$ cat src/rtl/pipe_ctrl_pkg.sv
// rtl/pipe_ctrl_pkg.sv - shared jump-cause / hold-level encodings decoded by the PC stage
package pipe_ctrl_pkg;

    typedef enum logic [2:0] {
        JC_NO              = 3'd0,
        JC_NOCOND          = 3'd1,
        JC_PRED_NO_BUT_YES = 3'd2,
        JC_PRED_YES_BUT_NO = 3'd3,
        JC_INTERRUPT       = 3'd4,
        JC_EXCEPTION       = 3'd5
    } jump_cause_e;

    // Each level freezes its own stage and everything upstream of it.
    typedef enum logic [2:0] {
        HOLD_NO = 3'd0,
        HOLD_PC = 3'd1,
        HOLD_IF = 3'd2,
        HOLD_ID = 3'd3,
        HOLD_EX = 3'd4
    } hold_e;

    localparam int CNT_W = 3;

    function automatic logic is_mispred(input logic [2:0] cause);
        return (cause == JC_PRED_NO_BUT_YES) || (cause == JC_PRED_YES_BUT_NO);
    endfunction

endpackage

$ cat src/rtl/pipe_ctrl_if.sv
// rtl/pipe_ctrl_if.sv - redirect/hold command bus from pipe_ctrl to the PC stage
interface pipe_ctrl_if #(
    parameter int ADDR_W = 32
);
    logic [2:0]        jump_cause;
    logic [ADDR_W-1:0] jump_from_addr;
    logic [ADDR_W-1:0] jump_to_addr;
    logic [2:0]        hold_flag;
    logic              flush;

    modport master (output jump_cause, jump_from_addr, jump_to_addr, hold_flag, flush);
    modport slave  (input  jump_cause, jump_from_addr, jump_to_addr, hold_flag, flush);
endinterface

$ cat src/rtl/pipe_ctrl_stat.sv
// rtl/pipe_ctrl_stat.sv - saturating mispredict / redirect counter pair
module pipe_ctrl_stat (
    input  logic        clk,
    input  logic        rst,
    input  logic        clr_i,
    input  logic        mispred_i,
    input  logic        redirect_i,
    output logic [31:0] mispred_cnt_o,
    output logic [31:0] redirect_cnt_o
);
    logic [31:0] mispred_q, redirect_q;

    always_ff @(posedge clk or posedge rst) begin
        if (rst) begin
            mispred_q  <= '0;
            redirect_q <= '0;
        end else if (clr_i) begin
            mispred_q  <= '0;
            redirect_q <= '0;
        end else begin
            if (mispred_i && (mispred_q != '1))
                mispred_q <= mispred_q + 32'd1;
            if (redirect_i && (redirect_q != '1))
                redirect_q <= redirect_q + 32'd1;
        end
    end

    assign mispred_cnt_o  = mispred_q;
    assign redirect_cnt_o = redirect_q;
endmodule

$ cat src/rtl/pipe_ctrl.sv
// rtl/pipe_ctrl.sv - redirect/stall arbiter and flush sequencer; PIPE_CTRL_STATS_EN adds counters
module pipe_ctrl
    import pipe_ctrl_pkg::*;
#(
    parameter int ADDR_W       = 32,
    parameter int FLUSH_CYCLES = 2
) (
    input  logic              clk,
    input  logic              rst,
    input  logic [2:0]        ex_jump_cause_i,
    input  logic [ADDR_W-1:0] ex_jump_from_addr_i,
    input  logic [ADDR_W-1:0] ex_jump_to_addr_i,
    input  logic              exc_req_i,
    input  logic [ADDR_W-1:0] exc_vector_i,
    input  logic              irq_req_i,
    input  logic [ADDR_W-1:0] irq_vector_i,
    output logic              irq_ack_o,
    input  logic              load_use_i,
    input  logic              bus_wait_i,
    input  logic              halt_req_i,
    input  logic              resume_req_i,
    output logic              halted_o,
    pipe_ctrl_if.master       cmd
`ifdef PIPE_CTRL_STATS_EN
    ,
    input  logic              stat_clr_i,
    output logic [31:0]       mispred_cnt_o,
    output logic [31:0]       redirect_cnt_o
`endif
);
    typedef enum logic [1:0] {ST_RUN = 2'd0, ST_FLUSH = 2'd1, ST_HALT = 2'd2} state_e;

    localparam logic [CNT_W-1:0] FLUSH_LOAD = CNT_W'(FLUSH_CYCLES - 1);

    state_e            state_q, state_d;
    logic [CNT_W-1:0]  cnt_q, cnt_d;
    logic              halt_pend_q, halt_pend_d;

    logic [2:0]        cause_c, hold_c;
    logic [ADDR_W-1:0] from_c, to_c;
    logic              ack_c;

    always_comb begin
        state_d     = state_q;
        cnt_d       = cnt_q;
        halt_pend_d = halt_pend_q;
        cause_c     = JC_NO;
        hold_c      = HOLD_NO;
        from_c      = '0;
        to_c        = '0;
        ack_c       = 1'b0;
        unique case (state_q)
            ST_RUN: begin
                if (exc_req_i) begin
                    cause_c = JC_EXCEPTION;
                    to_c    = exc_vector_i;
                    state_d = ST_FLUSH;
                    cnt_d   = FLUSH_LOAD;
                end else if (ex_jump_cause_i != JC_NO) begin
                    cause_c = ex_jump_cause_i;
                    from_c  = ex_jump_from_addr_i;
                    to_c    = ex_jump_to_addr_i;
                    state_d = ST_FLUSH;
                    cnt_d   = FLUSH_LOAD;
                end else if (irq_req_i && !bus_wait_i && !load_use_i) begin
                    cause_c = JC_INTERRUPT;
                    to_c    = irq_vector_i;
                    ack_c   = 1'b1;
                    state_d = ST_FLUSH;
                    cnt_d   = FLUSH_LOAD;
                end else if (halt_req_i && !bus_wait_i) begin
                    state_d = ST_HALT;
                    hold_c  = load_use_i ? HOLD_ID : HOLD_NO;
                end else if (bus_wait_i) begin
                    hold_c = HOLD_EX;
                end else if (load_use_i) begin
                    hold_c = HOLD_ID;
                end
            end
            ST_FLUSH: begin
                // Squashed EX results are ignored here; only exceptions may re-redirect.
                if (halt_req_i)
                    halt_pend_d = 1'b1;
                if (exc_req_i) begin
                    cause_c = JC_EXCEPTION;
                    to_c    = exc_vector_i;
                    cnt_d   = FLUSH_LOAD;
                end else if (cnt_q == '0) begin
                    state_d     = (halt_pend_q || halt_req_i) ? ST_HALT : ST_RUN;
                    halt_pend_d = 1'b0;
                end else begin
                    cnt_d = cnt_q - 1'b1;
                end
            end
            ST_HALT: begin
                hold_c = HOLD_EX;
                if (resume_req_i)
                    state_d = ST_RUN;
            end
            default: state_d = ST_RUN;
        endcase
    end

    always_ff @(posedge clk or posedge rst) begin
        if (rst) begin
            state_q     <= ST_RUN;
            cnt_q       <= '0;
            halt_pend_q <= 1'b0;
        end else begin
            state_q     <= state_d;
            cnt_q       <= cnt_d;
            halt_pend_q <= halt_pend_d;
        end
    end

    // Outputs are forced quiet while reset is asserted, even with live inputs.
    assign cmd.jump_cause     = rst ? JC_NO : cause_c;
    assign cmd.jump_from_addr = rst ? '0 : from_c;
    assign cmd.jump_to_addr   = rst ? '0 : to_c;
    assign cmd.hold_flag      = rst ? HOLD_NO : hold_c;
    assign cmd.flush          = !rst && (state_q == ST_FLUSH);
    assign halted_o           = !rst && (state_q == ST_HALT);
    assign irq_ack_o          = !rst && ack_c;

`ifdef PIPE_CTRL_STATS_EN
    pipe_ctrl_stat u_stat (
        .clk           (clk),
        .rst           (rst),
        .clr_i         (stat_clr_i),
        .mispred_i     (!rst && is_mispred(cause_c)),
        .redirect_i    (!rst && (cause_c != JC_NO)),
        .mispred_cnt_o (mispred_cnt_o),
        .redirect_cnt_o(redirect_cnt_o)
    );
`endif
endmodule

$ cat src/flat_wrapper.sv
// flat-port wrapper written by rule: the top's interface ports become plain ports
module pipe_ctrl_flat import pipe_ctrl_pkg::*;
#(
    parameter int ADDR_W       = 32,
    parameter int FLUSH_CYCLES = 2
)
  (clk, rst, ex_jump_cause_i, ex_jump_from_addr_i, ex_jump_to_addr_i, exc_req_i, exc_vector_i, irq_req_i, irq_vector_i, irq_ack_o, load_use_i, bus_wait_i, halt_req_i, resume_req_i, halted_o, cmd_jump_cause, cmd_jump_from_addr, cmd_jump_to_addr, cmd_hold_flag, cmd_flush);
  pipe_ctrl_if #(.ADDR_W(ADDR_W)) cmd_i ();
  input  logic clk;
  input  logic rst;
  input  logic [2:0] ex_jump_cause_i;
  input  logic [ADDR_W-1:0] ex_jump_from_addr_i;
  input  logic [ADDR_W-1:0] ex_jump_to_addr_i;
  input  logic exc_req_i;
  input  logic [ADDR_W-1:0] exc_vector_i;
  input  logic irq_req_i;
  input  logic [ADDR_W-1:0] irq_vector_i;
  output logic irq_ack_o;
  input  logic load_use_i;
  input  logic bus_wait_i;
  input  logic halt_req_i;
  input  logic resume_req_i;
  output logic halted_o;
  output wire logic [$bits(cmd_i.jump_cause)-1:0] cmd_jump_cause;
  output wire logic [$bits(cmd_i.jump_from_addr)-1:0] cmd_jump_from_addr;
  output wire logic [$bits(cmd_i.jump_to_addr)-1:0] cmd_jump_to_addr;
  output wire logic [$bits(cmd_i.hold_flag)-1:0] cmd_hold_flag;
  output wire logic [$bits(cmd_i.flush)-1:0] cmd_flush;
  assign cmd_jump_cause = cmd_i.jump_cause;
  assign cmd_jump_from_addr = cmd_i.jump_from_addr;
  assign cmd_jump_to_addr = cmd_i.jump_to_addr;
  assign cmd_hold_flag = cmd_i.hold_flag;
  assign cmd_flush = cmd_i.flush;
  pipe_ctrl #(.ADDR_W(ADDR_W), .FLUSH_CYCLES(FLUSH_CYCLES)) u_core (.clk(clk), .rst(rst), .ex_jump_cause_i(ex_jump_cause_i), .ex_jump_from_addr_i(ex_jump_from_addr_i), .ex_jump_to_addr_i(ex_jump_to_addr_i), .exc_req_i(exc_req_i), .exc_vector_i(exc_vector_i), .irq_req_i(irq_req_i), .irq_vector_i(irq_vector_i), .irq_ack_o(irq_ack_o), .load_use_i(load_use_i), .bus_wait_i(bus_wait_i), .halt_req_i(halt_req_i), .resume_req_i(resume_req_i), .halted_o(halted_o), .cmd(cmd_i));
endmodule
$ cat config.mk
export PLATFORM = asap7
export DESIGN_NAME = pipe_ctrl_flat
export DESIGN_NICKNAME = d
export VERILOG_FILES = /design/src/rtl/pipe_ctrl_pkg.sv /design/src/rtl/pipe_ctrl_if.sv /design/src/rtl/pipe_ctrl_stat.sv /design/src/rtl/pipe_ctrl.sv /design/src/flat_wrapper.sv
export SDC_FILE = /design/constraint.sdc
export NUM_CORES = 1
export LEC_CHECK = 0
export ABC_AREA = 1
export BUFFER_PORTS_ARGS = -buffer_cell BUFx2_ASAP7_75t_R
export CORE_MARGIN = 1.2
export CORE_UTILIZATION = 35
export CORNER = BC
export CTS_CLUSTER_DIAMETER = 40
export CTS_CLUSTER_SIZE = 10
export DETAILED_ROUTE_END_ITERATION = 10
export PLACE_DENSITY = 0.79
export SYNTH_ARGS = -nofsm -noshare
export SYNTH_HDL_FRONTEND = slang
export SYNTH_SLANG_ARGS = --single-unit
$ cat constraint.sdc
# times in ps, capacitances in fF
create_clock -name clk -period 150 [get_ports clk]
set_input_delay 15 -clock clk [delete_from_list [all_inputs] [get_ports clk]]
set_output_delay 15 -clock clk [all_outputs]
set_load 5 [all_outputs]
* Word-level counts from Yosys, hierarchy flattened
Index checks and enable logic that the tools add are counted.
** Word-level totals
- Flip-flop bits (word level) :: 6
- Latch bits :: 0
- RAM bits :: 0
- Bits in read-only memories :: 0
- Input bits :: 139
- Word-level logic and storage cells :: 74
- Memories kept :: 0
** Operators by class
- Add/sub/neg operators :: 1
- Multiply operators :: 0
- Div/mod/pow operators :: 0
- Order comparisons :: 0
- Equality and inequality tests :: 8
- Shift-type cells :: 0
- Multiplexer cells :: 46
- Bitwise operators :: 0
- Reduce and logical (&&, ||, !) cells :: 16
** Operators with widths (count)
- $mux W32 :: 9
- $pmux W32 S2 :: 1
- $mux W3 :: 16
- $mux W2 :: 9
- $pmux W3 S2 :: 3
- $mux W1 :: 7
- $logic_and A1 B1 Y1 :: 6
- $pmux W2 S3 :: 1
- $ne A5 B2 Y1 const B :: 1
- $ne A2 B2 Y1 const B :: 2
- $ne A4 B2 Y1 const B :: 1
- $reduce_and A4 Y1 :: 1
- $logic_not A1 Y1 :: 3
- $logic_not A3 Y1 :: 1
- $ne A3 B3 Y1 const B :: 1
- $reduce_and A3 Y1 :: 1
- $reduce_bool A3 Y1 :: 1
- $sub A3 B1 Y3 const B :: 1
- $eq A2 B1 Y1 const B :: 1
- $eq A2 B2 Y1 const B :: 1
- $logic_not A2 Y1 :: 1
- $ne A2 B1 Y1 const B :: 1
- $reduce_bool A2 Y1 :: 1
- $logic_or A1 B1 Y1 :: 1

* Longest topological paths before layout
Gate-level depths: netlist of run 1.
- Word-level depth :: 8
- Depth in mapped cells :: 8
- Gate-level depth less buffers :: 7

* Worst setup path before layout of run 1
OpenSTA, ideal clock, no wires.
- Path type :: flip-flop to output port
- From :: register u_core.state_q[1]
- To :: output cmd_jump_to_addr[10]
- Data arrival time :: 160.8 ps
- Slack :: -25.8 ps
- Cell stages (with the launch flop) :: 8
- Cells stage by stage :: DFFASRHQNx1 BUFx12f NAND3x2 NOR2x2 BUFx4f BUFx6f AOI22x1 OAI21x1
** Between the ends
- Longest elaborated chain between the ends :: 3
- Elaborated cells between the ends (all ways) :: 4
- Those cells by class :: eq/ne: 1; mux: 2; reduce/logical: 1
** Ends and longest elaborated chain
- start, declared :: RTL line pipe_ctrl.sv:35 : state_e state_q, state_d;
- start signal, assigned :: RTL line pipe_ctrl.sv:110 : state_q <= state_d;
- $eq A2 B1 Y1 / $logic_not A2 Y1 (equally long branches) :: RTL line pipe_ctrl.sv:52 : unique case (state_q)
- $pmux W32 S2 * :: RTL line pipe_ctrl.sv:52
- $mux W32 * :: RTL line pipe_ctrl.sv:119 : assign cmd.jump_to_addr = rst ? '0 : to_c;
- end, declared :: RTL line flat_wrapper.sv:26 : output wire logic [$bits(cmd_i.jump_to_addr)-1:0] cmd_jump_to_addr;
Every way passes the cells marked *; elsewhere a longest branch is shown, timed or not.

* Final worst setup path of run 1
- From :: register u_core.state_q[0]
- To :: output cmd_jump_from_addr[30]
** Between the ends
- Longest elaborated chain between the ends :: 3
** Ends and longest elaborated chain
- $logic_not A2 Y1 :: RTL line pipe_ctrl.sv:52
- $mux W32 :: RTL line pipe_ctrl.sv:52
- $mux W32 :: RTL line pipe_ctrl.sv:118 : assign cmd.jump_from_addr = rst ? '0 : from_c;
- end, declared :: RTL line flat_wrapper.sv:25 : output wire logic [$bits(cmd_i.jump_from_addr)-1:0] cmd_jump_from_addr;
Every way passes these cells.

==> results.md, run 1 <==
Logic synthesis:
- Each instance of the synthesized netlist takes up on average around 0.10 um2.
- The sequential area share after synthesis is 0.0835.
- The area of the mapped netlist is 27.2 um2.
- Counting distinct cell types in the post-synthesis netlist gives 26.
- The adder and majority gate portion of the synthesized area is 0.
- The dominant combinational cell family by area after synthesis is compound AO/OA/AOI/OAI gates.
- The cell with the most instances after synthesis is AND3x1_ASAP7_75t_R.
- The total number of yosys warnings is 1.
- The xor and xnor area share after synthesis is 0.
- The share of synthesized area in the top cell type comes to 0.146.
- The leading area contributor after synthesis is OAI21x1_ASAP7_75t_R.
- Counting instances in the post-synthesis netlist gives the leading cell types as 45 x AND3x1_ASAP7_75t_R, 38 x INVx1_ASAP7_75t_R, 34 x OAI21x1_ASAP7_75t_R.
- In this run, synthesis produced a sequential element count of 6.
- Of the total synthesized cell area, the portion taken by AND, OR, NAND and NOR gates is 0.363.
- Synthesis handed over a netlist of between 200 and 300 instances.
- Yosys attributes the largest share of cell area to OAI21x1_ASAP7_75t_R 15%, AND3x1_ASAP7_75t_R 14%, AOI22x1_ASAP7_75t_R 13%, DFFASRHQNx1_ASAP7_75t_R 8.4%, AND2x2_ASAP7_75t_R 8.0%.
- Counting flops with an async set or reset pin after synthesis yields a share of 1.00.
- The most used flip-flop cell after synthesis is DFFASRHQNx1_ASAP7_75t_R.
- The fraction of the mapped netlist area in compound gates came to 0.392.

Route:
- For this run, design rule violations remaining after detail routing come to 0.
- In this run the remaining antenna-violating nets after routing total 0.
- After detailed routing, the wire length on M2 is roughly 370 um.
- Detailed routing placed a total of 144 um of wire on M4.
- The mean number of vias per cell is just over 6.
- The iteration-0 DRC count of the detailed router is 47.
- In the detailed route, the total length drawn on M3 is between 500 and 600 um.
- The wire length per cell is 2.03 um.
- The total wire length after detailed routing is 1.19 mm.
- For this run, the detailed router's first-pass iteration total came to 4.
- The detailed router placed 3599 vias in this run.

Global routing:
- Entering global routing, the biggest net connects 36 pins.
- The via count of the first global-routing pass is 3585.
- The wire length of the first global-routing pass is 1.76 mm.
- After global routing the overflow that remains totals 0.
- For this run, the total global-route usage over all layers was measured as 0.108.

Critical path:
- Counting stages on the worst path, the most repeated cell is BUFx6f_ASAP7_75t_R.
- The critical-path maximum fanout is 8.
- The critical-path cell with the highest stage delay is DFFASRHQNx1_ASAP7_75t_R.
- The largest single stage delay on the critical path is 52 ps.
- The worst setup path is captured at an output port.
- The signal on the critical path passes through NAND3x2, NOR2x2, BUFx6f, BUFx6f, BUFx6f, AND3x2, BUFx6f.
- The critical path start-end classification is reg -> out.
- For the worst setup path, the data arrival time is 197 ps.
- Data on the critical path is required at its endpoint by 135 ps.
- The kind of start point of the critical path is a flip-flop.

Floorplan:
- The initial utilization of the core area, before any placement, comes to 0.360.
- The total die area is 126 um2.
- The floorplan has 32 rows.
- The vertical die dimension is 11.2 um.
- The placeable core region is 75.6 um2.
- The x dimension of the die is 11.2 um.
- 212 I/O pins were placed.

Timing:
- Between clock sinks in the finished design, the worst skew comes to about 1.7 ps.
- The actual transition at the worst max-transition pin is 42.2 ps.
- After routing, the total negative slack on setup checks comes to -4222 ps.
- The relative slew slack is 0.868.
- Timing would allow up to 4.73 GHz.
- Once routing completed, OpenROAD measured the worst setup slack at -61.5 ps.
- Subtracting the final worst setup slack from the clock period gives 212 ps.
- The final worst-path cycle share is 1.41.
- The count of endpoints failing hold in the final timing report is 0.
- The number of setup violations in the final report is 79.
- The number of pins exceeding their max-slew limit in the final report came to 0.
- Setup repair after global routing could not meet its margin everywhere.

Clocking:
- Clock latency on the worst-skew pair, taken at its later pin, is 27 ps.
- The largest buffer count on any clock path is 2.
- The cell sitting at the root of the clock tree is a BUFx2_ASAP7_75t_R.
- Hold repair after CTS inserted 0 buffers.
- The number of levels the H-tree was split into is 1.
- The clock tree from TritonCTS is done.
- Buffers inserted during clock tree synthesis total 3.
- The total clock sinks is 6.
- The clock transition at the registers of the reported paths is 11 ps.

Cells and area:
- Of the cells placed in the final design, the portion with a size suffix greater than 1 is 0.724.
- The area growth from synthesis to layout is 101%.
- The layout filler cell count is between 300 and 400.
- For this run, the share of the core covered by cells in the final layout is 0.725.
- The number of antenna diodes in the final layout is 0.
- In the final design database the tool counted between 600 and 700 nets.

Place:
- The final HPWL from detailed placement is 933 um.
- The count of buffers added on input and output ports is around 210.
- The congestion estimate from routability-driven global placement came to 0.571.

Hold path:
- The worst min-delay path category is in -> async.

Outcome:
- The final reports fail on setup timing.
- The flow ran to the end, but the final reports show violations.

Flow run:
- The number of maximum-capacitance constraint violations is 0.

Pwr:
- The leakage power is between 40 and 50 nW.
- Across the VDD grid, the largest voltage drop is roughly 7.1 mV.
- The power per standard cell area is 26000 nW/um2.
worst max-delay path: cells and delay by family, from the launching register on:
kind | cells | cell delay (ps)
simple gates | 3 | 52
buf+inv | 4 | 60
flops | 1 | 52
state kept, by name, indices dropped and copies added (netlist names):
signal,cells
u_core.cnt_q,3
u_core.halt_pend_q,1
u_core.state_q,2
path summary, 6_finish.rpt:
check | from | to | slack, ps | cells after the start
max | u_core.state_q[0] | cmd_jump_from_addr[30] | -62 | 7
min | rst | u_core.halt_pend_q | 4 | 2
max reg2reg | u_core.state_q[1] | u_core.cnt_q[2] | -39 | 9
min reg2reg | u_core.halt_pend_q | u_core.halt_pend_q | 39 | 1
max in group asynchronous | rst | u_core.cnt_q[0] | 104 | 3
min in group clk | halt_req_i | u_core.halt_pend_q | 15 | 4
where the power goes:
part / switching, mW / leakage (nW) / internal, mW
clock: 0.0228 / 0.130 / 0.0266
combinational: 0.611 / 42.9 / 0.649
sequential: 0.0252 / 0.678 / 0.0910
total: 0.659 / 43.7 / 0.766
layout make-up:
| cell class | instances | area (um2) | area share |
|---|---|---|---|
| repair inverters | 1 | 0.0583 | 0.00106 |
| flip-flops and latches | 6 | 2.27 | 0.0415 |
| well taps | 64 | 1.87 | 0.0341 |
| tie cells | 6 | 0.262 | 0.00479 |
| inverters | 42 | 2.06 | 0.0375 |
| multi-input cells | 190 | 21.5 | 0.393 |
| clock buffers | 3 | 0.219 | 0.00399 |
| repair buffers | 271 | 26.5 | 0.484 |
layer usage:
| metal | vias to the layer above | GRT usage | part of all wire |
|---|---|---|---|
| M5 | 0 | 0.0592 | 0.11 |
| M7 | - | 0 | 0 |
| M1 | 1394 | - | - |
| M4 | 121 | 0.0324 | 0.12 |
| M2 | 1769 | 0.212 | 0.31 |
| M6 | 0 | 0 | 0 |
| M3 | 315 | 0.221 | 0.46 |
cell usage in the layout, fill, tap and decap left out, types with 2 or more instances in the layout:
| master | count |
|---|---|
| DFFASRHQNx1_ASAP7_75t_R | 6 |
| INVx1_ASAP7_75t_R | 35 |
| INVx2_ASAP7_75t_R | 4 |
| BUFx4f_ASAP7_75t_R | 3 |
| OR2x2_ASAP7_75t_R | 2 |
| BUFx2_ASAP7_75t_R | 141 |
| NAND3x1_ASAP7_75t_R | 3 |
| AND3x2_ASAP7_75t_R | 30 |
| INVx3_ASAP7_75t_R | 2 |
| NOR2x2_ASAP7_75t_R | 7 |
| AND3x4_ASAP7_75t_R | 3 |
| NAND2x2_ASAP7_75t_R | 4 |
| AND3x1_ASAP7_75t_R | 12 |
| INVx5_ASAP7_75t_R | 2 |
| AOI22x1_ASAP7_75t_R | 24 |
| OAI21x1_ASAP7_75t_R | 34 |
| NOR2x1_ASAP7_75t_R | 3 |
| AO21x1_ASAP7_75t_R | 10 |
| BUFx6f_ASAP7_75t_R | 70 |
| TIEHIx1_ASAP7_75t_R | 6 |
| OA21x2_ASAP7_75t_R | 17 |
| BUFx12f_ASAP7_75t_R | 3 |
| AO21x2_ASAP7_75t_R | 3 |
| AOI21x1_ASAP7_75t_R | 3 |
| NAND2x1_ASAP7_75t_R | 6 |
| AND2x2_ASAP7_75t_R | 25 |
| BUFx3_ASAP7_75t_R | 56 |
what timing repair did:
| item | in CTS | in global routing |
|---|---|---|
| setup buffers | 5 | 9 |
| pin swaps | 20 | 15 |
| endpoints found under the setup margin | 79 | 79 |
| gates resized for setup | 193 | 23 |
| gates cloned | 6 | 2 |
cell families after synthesis:
| family | after synthesis |
|---|---|
| AO/OA/AOI/OAI | 91 |
| buffers and inverters | 66 |
| flip-flops | 6 |
| other | 1 |
| AND/OR/NAND/NOR | 99 |
per-stage QoR:
step                cells  instance area [um2]  total power [mW]  worst slack (ps)  hold slack, ps
CTS                   573                 53.2              1.34             -58.7            2.54
global route          583                 54.8              1.47             -66.2            4.29
detailed placement    559                 47.1              1.10             -35.0            33.2
floorplan             268                 29.0             0.816             -21.0            12.1
global placement      559                 47.1              1.09             -33.1            32.7
finish                583                 54.8              1.43             -61.5            3.70
Power figures use the tool's default switching activity.
==> inputs of run 2 (changes only) <==
--- a/config.mk
+++ b/config.mk
@@ -13,7 +13,9 @@
 export CTS_CLUSTER_DIAMETER = 40
 export CTS_CLUSTER_SIZE = 10
 export DETAILED_ROUTE_END_ITERATION = 10
+export GPL_TIMING_DRIVEN = 0
 export PLACE_DENSITY = 0.79
+export SKIP_CTS_REPAIR_TIMING = 1
 export SYNTH_ARGS = -nofsm -noshare
 export SYNTH_HDL_FRONTEND = slang
 export SYNTH_SLANG_ARGS = --single-unit
==> run 2 against run 1 <==
Clock skew is 0.54 ps lower. First-iteration DRC count decreased by 19%. Hold slack better by 7.0 ps. Cell count fell by 2.1%. Utilization down 5.4 points. Critical path depth increased by 2. Maximum frequency fell by 2.4%. Sequential share of layout area grew 0.33 points. The run still ends with setup timing unresolved. Clock power hardly changed. Flip-flop and latch count did not move. Non-clock buffer count shrank 12. Highest routed layer unchanged. Die area is the same.
==> results.md, run 2 (synthesis results as in run 1) <==
Cells and area:
- The top register by number of flip-flops is u_core.cnt_q.
- The largest registers in the layout are u_core.cnt_q x3, u_core.state_q x2, u_core.halt_pend_q x1.
- The relative area change from synthesis to final layout is 86.3%.
- The flip-flop count of the largest register, all copies and words added is 3 (unchanged).
- The finished layout cell area is 50.7 um2 (-7.4%).
- The most common cell after layout, fill and taps aside is BUFx2_ASAP7_75t_R.
- The utilization after layout is 0.671 (-0.0536).
- The area of combinational cells with multiple inputs came to 21.4 um2 (-0.54%).
- The fraction of layout instances using a drive strength above 1 was 0.714 (-0.0105).
- The layout filler cell count is 414 (+13%).
- In the layout the commonest cells are 181 x BUFx2_ASAP7_75t_R, 48 x BUFx3_ASAP7_75t_R, 36 x INVx1_ASAP7_75t_R.
- The number of nets in the layout came to 648 (-1.8%).
- The sequential cell area in the final layout is 2.27 um2 (unchanged).
- The antenna cell count is 0 (unchanged).

Critical path:
- The critical path's most frequent cell is BUFx6f_ASAP7_75t_R.
- The worst setup path is captured at an output port.
- Among cell families on the critical path, the largest total delay comes from buffers and inverters.
- The combined buffer and inverter count along the critical path is 5 (+1).
- The critical path data required time came to 135 ps (about the same).
- The worst flop-to-flop path endpoint is u_core.cnt_q[0].
- By startpoint and endpoint, the worst setup path is classified as reg -> out.
- The origin of the critical flop-to-flop path is u_core.state_q[1].
- The critical-path cell with the highest stage delay is DFFASRHQNx1_ASAP7_75t_R.
- The signal on the critical path passes through BUFx12, NAND3x2, NOR2x2, INVx1, OR2x2, BUFx6f, BUFx6f, OAI21x1, BUFx3.
- The critical-path maximum fanout is 6 (-2).
- The kind of start point of the critical path is a flip-flop.
- The arrival time of the worst setup path is 202 ps (+5 ps).
- The depth of the worst register-to-register path is 7 (-2).
- The worst stage delay on the critical path is 42 ps (-10 ps).
- The reg-to-reg setup timing slack is -15 ps (+23 ps).

Timing:
- The worst setup slack after layout is -66.7 ps (-5.20 ps).
- The top achievable clock speed is 4.61 GHz (-2.4%).
- The relative slew slack is 0.803 (-0.0648).
- The count of endpoints failing hold in the final timing report came to 0 (unchanged).
- The post-layout minimum cycle time is 217 ps (+5.20 ps).
- The actual transition at the worst max-transition pin was 62.9 ps (+20.7 ps).
- The final worst clock skew is 1.16 ps (-0.544 ps).
- The final worst-path cycle share was 1.44 (+0.0347).
- Setup repair after global routing could not meet its margin everywhere.
- The number of pins exceeding their max-slew limit in the final report is 0 (unchanged).
- The number of setup violations in the final report is 78 (-1.3%).

Hold path:
- The worst min-delay path category is in -> async.

Clocking:
- The tree is rooted in a BUFx2_ASAP7_75t_R.
- The number of levels the H-tree was split into was 1 (unchanged).
- The largest buffer count on any clock path was 2 (unchanged).
- TritonCTS built the clock tree.
- The clock latency reported for the late side of the worst-skew pair is 27 ps (about the same).
- The CTS buffer count was 3 (unchanged).
- The total clock sinks is 6 (unchanged).
- The clock transition at the registers of the reported paths is 10 ps (about the same).

Place:
- The post-placement cell area is 46.2 um2 (-1.9%).
- The worst setup timing slack at the placement stage is -41.1 ps (-6.09 ps).
- The final HPWL from detailed placement is 913 um (-2.1%).
- The weighted congestion at the end of routability-driven global placement was 0.545 (-4.5%).
- The count of buffers from port buffering is 211 (unchanged).

Route:
- The wire length per cell is 1.91 um (-6.0%).
- The length of the first detailed-routing pass in iterations is 2 (-2).
- The final routed DRC violation total is 0 (unchanged).
- The detailed-route via count is 3410 (-5.3%).
- The iteration-0 DRC count of the detailed router is 38 (-19%).
- The number of nets still failing antenna checks after routing is 0 (unchanged).
- The mean number of vias per cell is 5.97 (-3.3%).
- The total wire length after detailed routing was 1.09 mm (-7.9%).

Floorplan:
- The boundary pin count is 212 (unchanged).
- The total die area was 126 um2 (unchanged).
- The site row count is 32 (unchanged).
- The x dimension of the die is 11.2 um (unchanged).
- The initial standard-cell utilization of the core is 0.360 (unchanged).
- The placeable core region is 75.6 um2 (unchanged).
- The vertical die dimension was 11.2 um (unchanged).

Pwr:
- The leakage power was 38.5 nW (-12%).
- The post-layout total power is 1.27 mW (-11%).
- The power per standard cell area came to 24900 nW/um2 (-4.1%).
- The worst vdd rail ir drop was 7.04 mV (-0.38%).

Outcome:
- The checks that failed: setup timing.
- The flow ran to the end, but the final reports show violations.

Global routing:
- The maximum number of pins on one net before global-route repair is 12 (-67%).
- The global router's overall resource usage is 0.0950 (-0.0129).
- The via count of the first global-routing pass was 3338 (-6.9%).
- The overall overflow remaining after global route is 0 (unchanged).
- The wire length of the first global-routing pass is 1.56 mm (-11%).

Flow run:
- The number of maximum-capacitance constraint violations was 0 (unchanged).
run 2: how the worst max path moves through the flow:
stage,start,endpoint,slack (ps),cells past startpoint
4_1_cts,u_core.state_q[1],cmd_jump_to_addr[23],-71,7
3_3_place_gp,u_core.state_q[1],cmd_jump_to_addr[28],-40,7
6_report,u_core.state_q[1],cmd_jump_to_addr[29],-67,9
3_5_place_dp,u_core.state_q[1],cmd_jump_to_addr[23],-41,7
2_1_floorplan,u_core.state_q[1],cmd_jump_to_addr[10],-21,8
5_1_grt,u_core.state_q[1],cmd_jump_to_addr[7],-75,9
run 2: metal layers:
| layer | part of all wire | wire, um | vias to the layer above | track usage |
|---|---|---|---|---|
| M1 | - | - | 1370 | - |
| M7 | 0 | 0 | - | 0 |
| M3 | 0.43 | 475 | 269 | 0.181 |
| M4 | 0.14 | 156 | 121 | 0.0389 |
| M6 | 0 | 0 | 0 | 0 |
| M2 | 0.31 | 339 | 1650 | 0.189 |
| M5 | 0.11 | 121 | 0 | 0.0582 |
run 2: metrics by stage:
step,std cells,hold WS [ps],setup TNS (ps)
2_1_floorplan,268,12.1,-913
3_3_place_gp,543,36.2,-2106
3_5_place_dp,543,36.5,-2157
4_1_cts,546,9.30,-4268
5_1_grt,571,11.1,-4646
6_report,571,10.8,-4062
run 2: layout make-up:
class                      instances  share of cell area
buffer                            24              0.0701
clock buffer                       3             0.00431
inverter                          42              0.0388
multi-input combinational        190               0.422
sequential                         6              0.0448
tap                               64              0.0368
tie                                6             0.00517
timing repair buffer             235               0.376
timing repair inverter             1             0.00115
run 2: where the power goes:
part	internal [mW]	switching, mW
registers	0.0909	0.0207
logic	0.529	0.576
clock network	0.0266	0.0228
==> inputs of run 3 (changes only) <==
--- a/config.mk
+++ b/config.mk
@@ -8,13 +8,13 @@
 export ABC_AREA = 1
 export BUFFER_PORTS_ARGS = -buffer_cell BUFx2_ASAP7_75t_R
 export CORE_MARGIN = 1.2
-export CORE_UTILIZATION = 35
+export CORE_UTILIZATION = 39
 export CORNER = BC
 export CTS_CLUSTER_DIAMETER = 40
 export CTS_CLUSTER_SIZE = 10
 export DETAILED_ROUTE_END_ITERATION = 10
 export GPL_TIMING_DRIVEN = 0
-export PLACE_DENSITY = 0.79
+export PLACE_DENSITY = 0.83
 export SKIP_CTS_REPAIR_TIMING = 1
 export SYNTH_ARGS = -nofsm -noshare
 export SYNTH_HDL_FRONTEND = slang
==> constraint.sdc (replaced) <==
# times in ps, capacitances in fF
create_clock -name clk -period 200 [get_ports clk]
set_input_delay 20 -clock clk [delete_from_list [all_inputs] [get_ports clk]]
set_output_delay 20 -clock clk [all_outputs]
set_load 5 [all_outputs]
==> run 3 against run 2 <==
The flow still finishes with violations (setup timing). Utilization is 6.6 points higher. Sequential power is 23% lower. Register-to-register slack better by 25 ps. Critical path type unchanged.
==> results.md, run 3 (synthesis results as in run 1) <==
Outcome:
- The run finished, with violations left.
- The checks that failed: setup timing.

Global routing:
- The maximum number of pins on one net before global-route repair is 12 (unchanged).
- The via count of the first global-routing pass was 3226 (-3.4%).
- The wire length of the first global-routing pass is 1.59 mm (+2.1%).
- The overall overflow remaining after global route came to 0 (unchanged).
- The global router's overall resource usage is 0.107 (+0.0121).

Clocking:
- The total clock sinks was 6 (unchanged).
- The number of levels the H-tree was split into is 1 (unchanged).
- The CTS buffer count came to 3 (unchanged).
- The clock transition at the registers of the reported paths came to 10 ps (about the same).
- The clock latency reported for the late side of the worst-skew pair came to 27 ps (about the same).
- The largest buffer count on any clock path is 2 (unchanged).
- The clock tree from TritonCTS is done.
- The root buffer cell is BUFx2_ASAP7_75t_R.

Floorplan:
- The placeable core region is 66.9 um2 (-11%).
- The boundary pin count is 212 (unchanged).
- The x dimension of the die is 10.8 um (-4.1%).
- The initial standard-cell utilization of the core was 0.407 (+0.0466).
- The vertical die dimension is 10.8 um (-4.1%).
- The total die area is 116 um2 (-8.1%).
- The site row count was 30 (-6.3%).

Critical path:
- The worst stage delay on the critical path is 42 ps (about the same).
- The critical-path maximum fanout is 10 (+4).
- The combined buffer and inverter count along the critical path is 5 (unchanged).
- The kind of start point of the critical path is a flip-flop.
- The cell family with the largest share of critical-path delay is buffers and inverters.
- The origin of the critical flop-to-flop path is u_core.state_q[1].
- The endpoint kind of the worst setup timing path is an output port.
- The critical-path cell with the highest stage delay is DFFASRHQNx1_ASAP7_75t_R.
- The critical path is of the reg -> out type.
- The arrival time of the worst setup path was 198 ps (-4 ps).
- The critical path goes through BUFx12, NAND3x2, NOR2x2, INVx1, OR2x2, BUFx6f, BUFx12f, OAI21x1, BUFx3.
- The launch point of the worst path is u_core.state_q[1].
- The critical path data required time is 180 ps (+45 ps).

Cells and area:
- Ranked by flip-flop count, first place goes to u_core.cnt_q.
- The largest registers in the layout are u_core.cnt_q x3, u_core.state_q x2, u_core.halt_pend_q x1.
- The antenna cell count came to 0 (unchanged).
- The layout filler cell count is 361 (-13%).
- The flip-flop count of the largest register, all copies and words added came to 3 (unchanged).
- In the layout the commonest cells are 157 x BUFx2_ASAP7_75t_R, 78 x BUFx3_ASAP7_75t_R, 45 x AND3x1_ASAP7_75t_R.
- The most common cell after layout, fill and taps aside is BUFx2_ASAP7_75t_R.
- The fraction of layout instances using a drive strength above 1 is 0.642 (-0.0717).
- The area of combinational cells with multiple inputs is 20.7 um2 (-3.6%).
- The sequential cell area in the final layout is 2.27 um2 (unchanged).
- Compared with the post-synthesis result, the final layout area differs by 81.2%.
- The number of nets in the layout is 647 (-0.15%).
- The utilization after layout is 0.737 (+0.0662).

Route:
- The final routed DRC violation total is 0 (unchanged).
- The mean number of vias per cell came to 6.16 (+3.1%).
- The detailed-route via count is 3484 (+2.2%).
- The total wire length after detailed routing is 1.16 mm (+6.0%).
- The iteration-0 DRC count of the detailed router is 70 (+84%).
- The wire length per cell is 2.04 um (+6.9%).
- The length of the first detailed-routing pass in iterations was 3 (+1).
- The number of nets still failing antenna checks after routing came to 0 (unchanged).

Timing:
- The top achievable clock speed is around 4.6 GHz.
- The number of setup violations in the final report is 65 (-17%).
- The final worst clock skew is 1.45 ps (+0.288 ps).
- The worst setup slack after layout is -17.6 ps (+49.1 ps).
- The final worst-path cycle share is 1.09.
- The relative slew slack is 0.791 (-0.0127).
- The post-layout minimum cycle time is about 220 ps.
- The number of pins exceeding their max-slew limit in the final report is 0 (unchanged).
- Setup repair after global routing could not meet its margin everywhere.
- The worst hold slack came to 15.5 ps (+4.76 ps).
- The count of endpoints failing hold in the final timing report is 0 (unchanged).
- The actual transition at the worst max-transition pin is 67.0 ps (+4.08 ps).
- The setup TNS is -558 ps (+3504 ps).

Place:
- The worst setup timing slack at the placement stage was -0.336 ps (+40.7 ps).
- The weighted congestion at the end of routability-driven global placement is 0.577 (+5.8%).
- The count of buffers from port buffering is 211 (unchanged).
- The final HPWL from detailed placement is 964 um (+5.6%).

Pwr:
- The leakage power is 36.7 nW (-4.7%).
- The worst vdd rail ir drop is 5.36 mV (-24%).
- The power per standard cell area is 18500 nW/um2 (-26%).

Flow run:
- The number of maximum-capacitance constraint violations is 0 (unchanged).

Hold path:
- In this run the worst hold path is classified as in -> async.
run 3: changes by cell type in the layout (fill, tap and decap cells not counted), moves of 2 or more:
cell and change:
AND3x2_ASAP7_75t_R -31, BUFx2_ASAP7_75t_R -24, BUFx12f_ASAP7_75t_R -3, AND3x4_ASAP7_75t_R -2, BUFx3_ASAP7_75t_R +30, AND3x1_ASAP7_75t_R +33
BUFx6f_ASAP7_75t_R -3
run 3: power by group:
group	total, mW	switching [mW]	internal (mW)
combinational	0.788	0.419	0.369
clock	0.0376	0.0176	0.0200
sequential	0.0861	0.0179	0.0682
run 3: metal layers:
layer	wire (um)	vias up	track usage
M1	-	1368	-
M2	351	1671	0.218
M6	0	0	0
M3	516	325	0.211
M5	116	0	0.0562
M7	0	-	0
M4	171	120	0.0374
run 3: metrics by stage:
stage               total power, mW  instance area, um2  std cells
floorplan                     0.594                27.5        268
global placement              0.756                44.6        539
detailed placement            0.764                44.6        539
CTS                           0.801                44.8        542
global route                  0.941                49.4        566
finish                        0.911                49.4        566
run 3: cell type report:
class / instances / share of cell area
Tie cell: 6 / 0.00532
Tap cell: 60 / 0.0355
Buffer: 24 / 0.0635
Timing Repair Buffer: 234 / 0.386
Sequential cell: 6 / 0.0461
Clock buffer: 3 / 0.00443
Timing Repair inverter: 1 / 0.00118
Inverter: 42 / 0.0393
Multi-Input combinational cell: 190 / 0.419
run 3: worst reg2reg max path, stage by stage (launching register included):
cell,delay (ps)
DFFASRHQNx1_ASAP7_75t_R,42
BUFx12_ASAP7_75t_R,23
BUFx6f_ASAP7_75t_R,14
NAND2x2_ASAP7_75t_R,8
BUFx3_ASAP7_75t_R,15
NOR2x2_ASAP7_75t_R,9
NAND2x2_ASAP7_75t_R,15
NOR2x2_ASAP7_75t_R,14
NOR2x2_ASAP7_75t_R,16
OAI21x1_ASAP7_75t_R,15
NAND2x2_ASAP7_75t_R,9
run 3: worst paths after layout:
kind                                             to  slack, ps  cells past startpoint
worst max-delay path            cmd_jump_to_addr[9]        -18                      9
worst min-delay path              u_core.state_q[0]         16                      2
worst max register to register      u_core.cnt_q[0]         10                     10
worst min register to register      u_core.cnt_q[2]         37                      1
max in group asynchronous           u_core.cnt_q[2]        168                      2
min in group clk                 u_core.halt_pend_q         21                      4
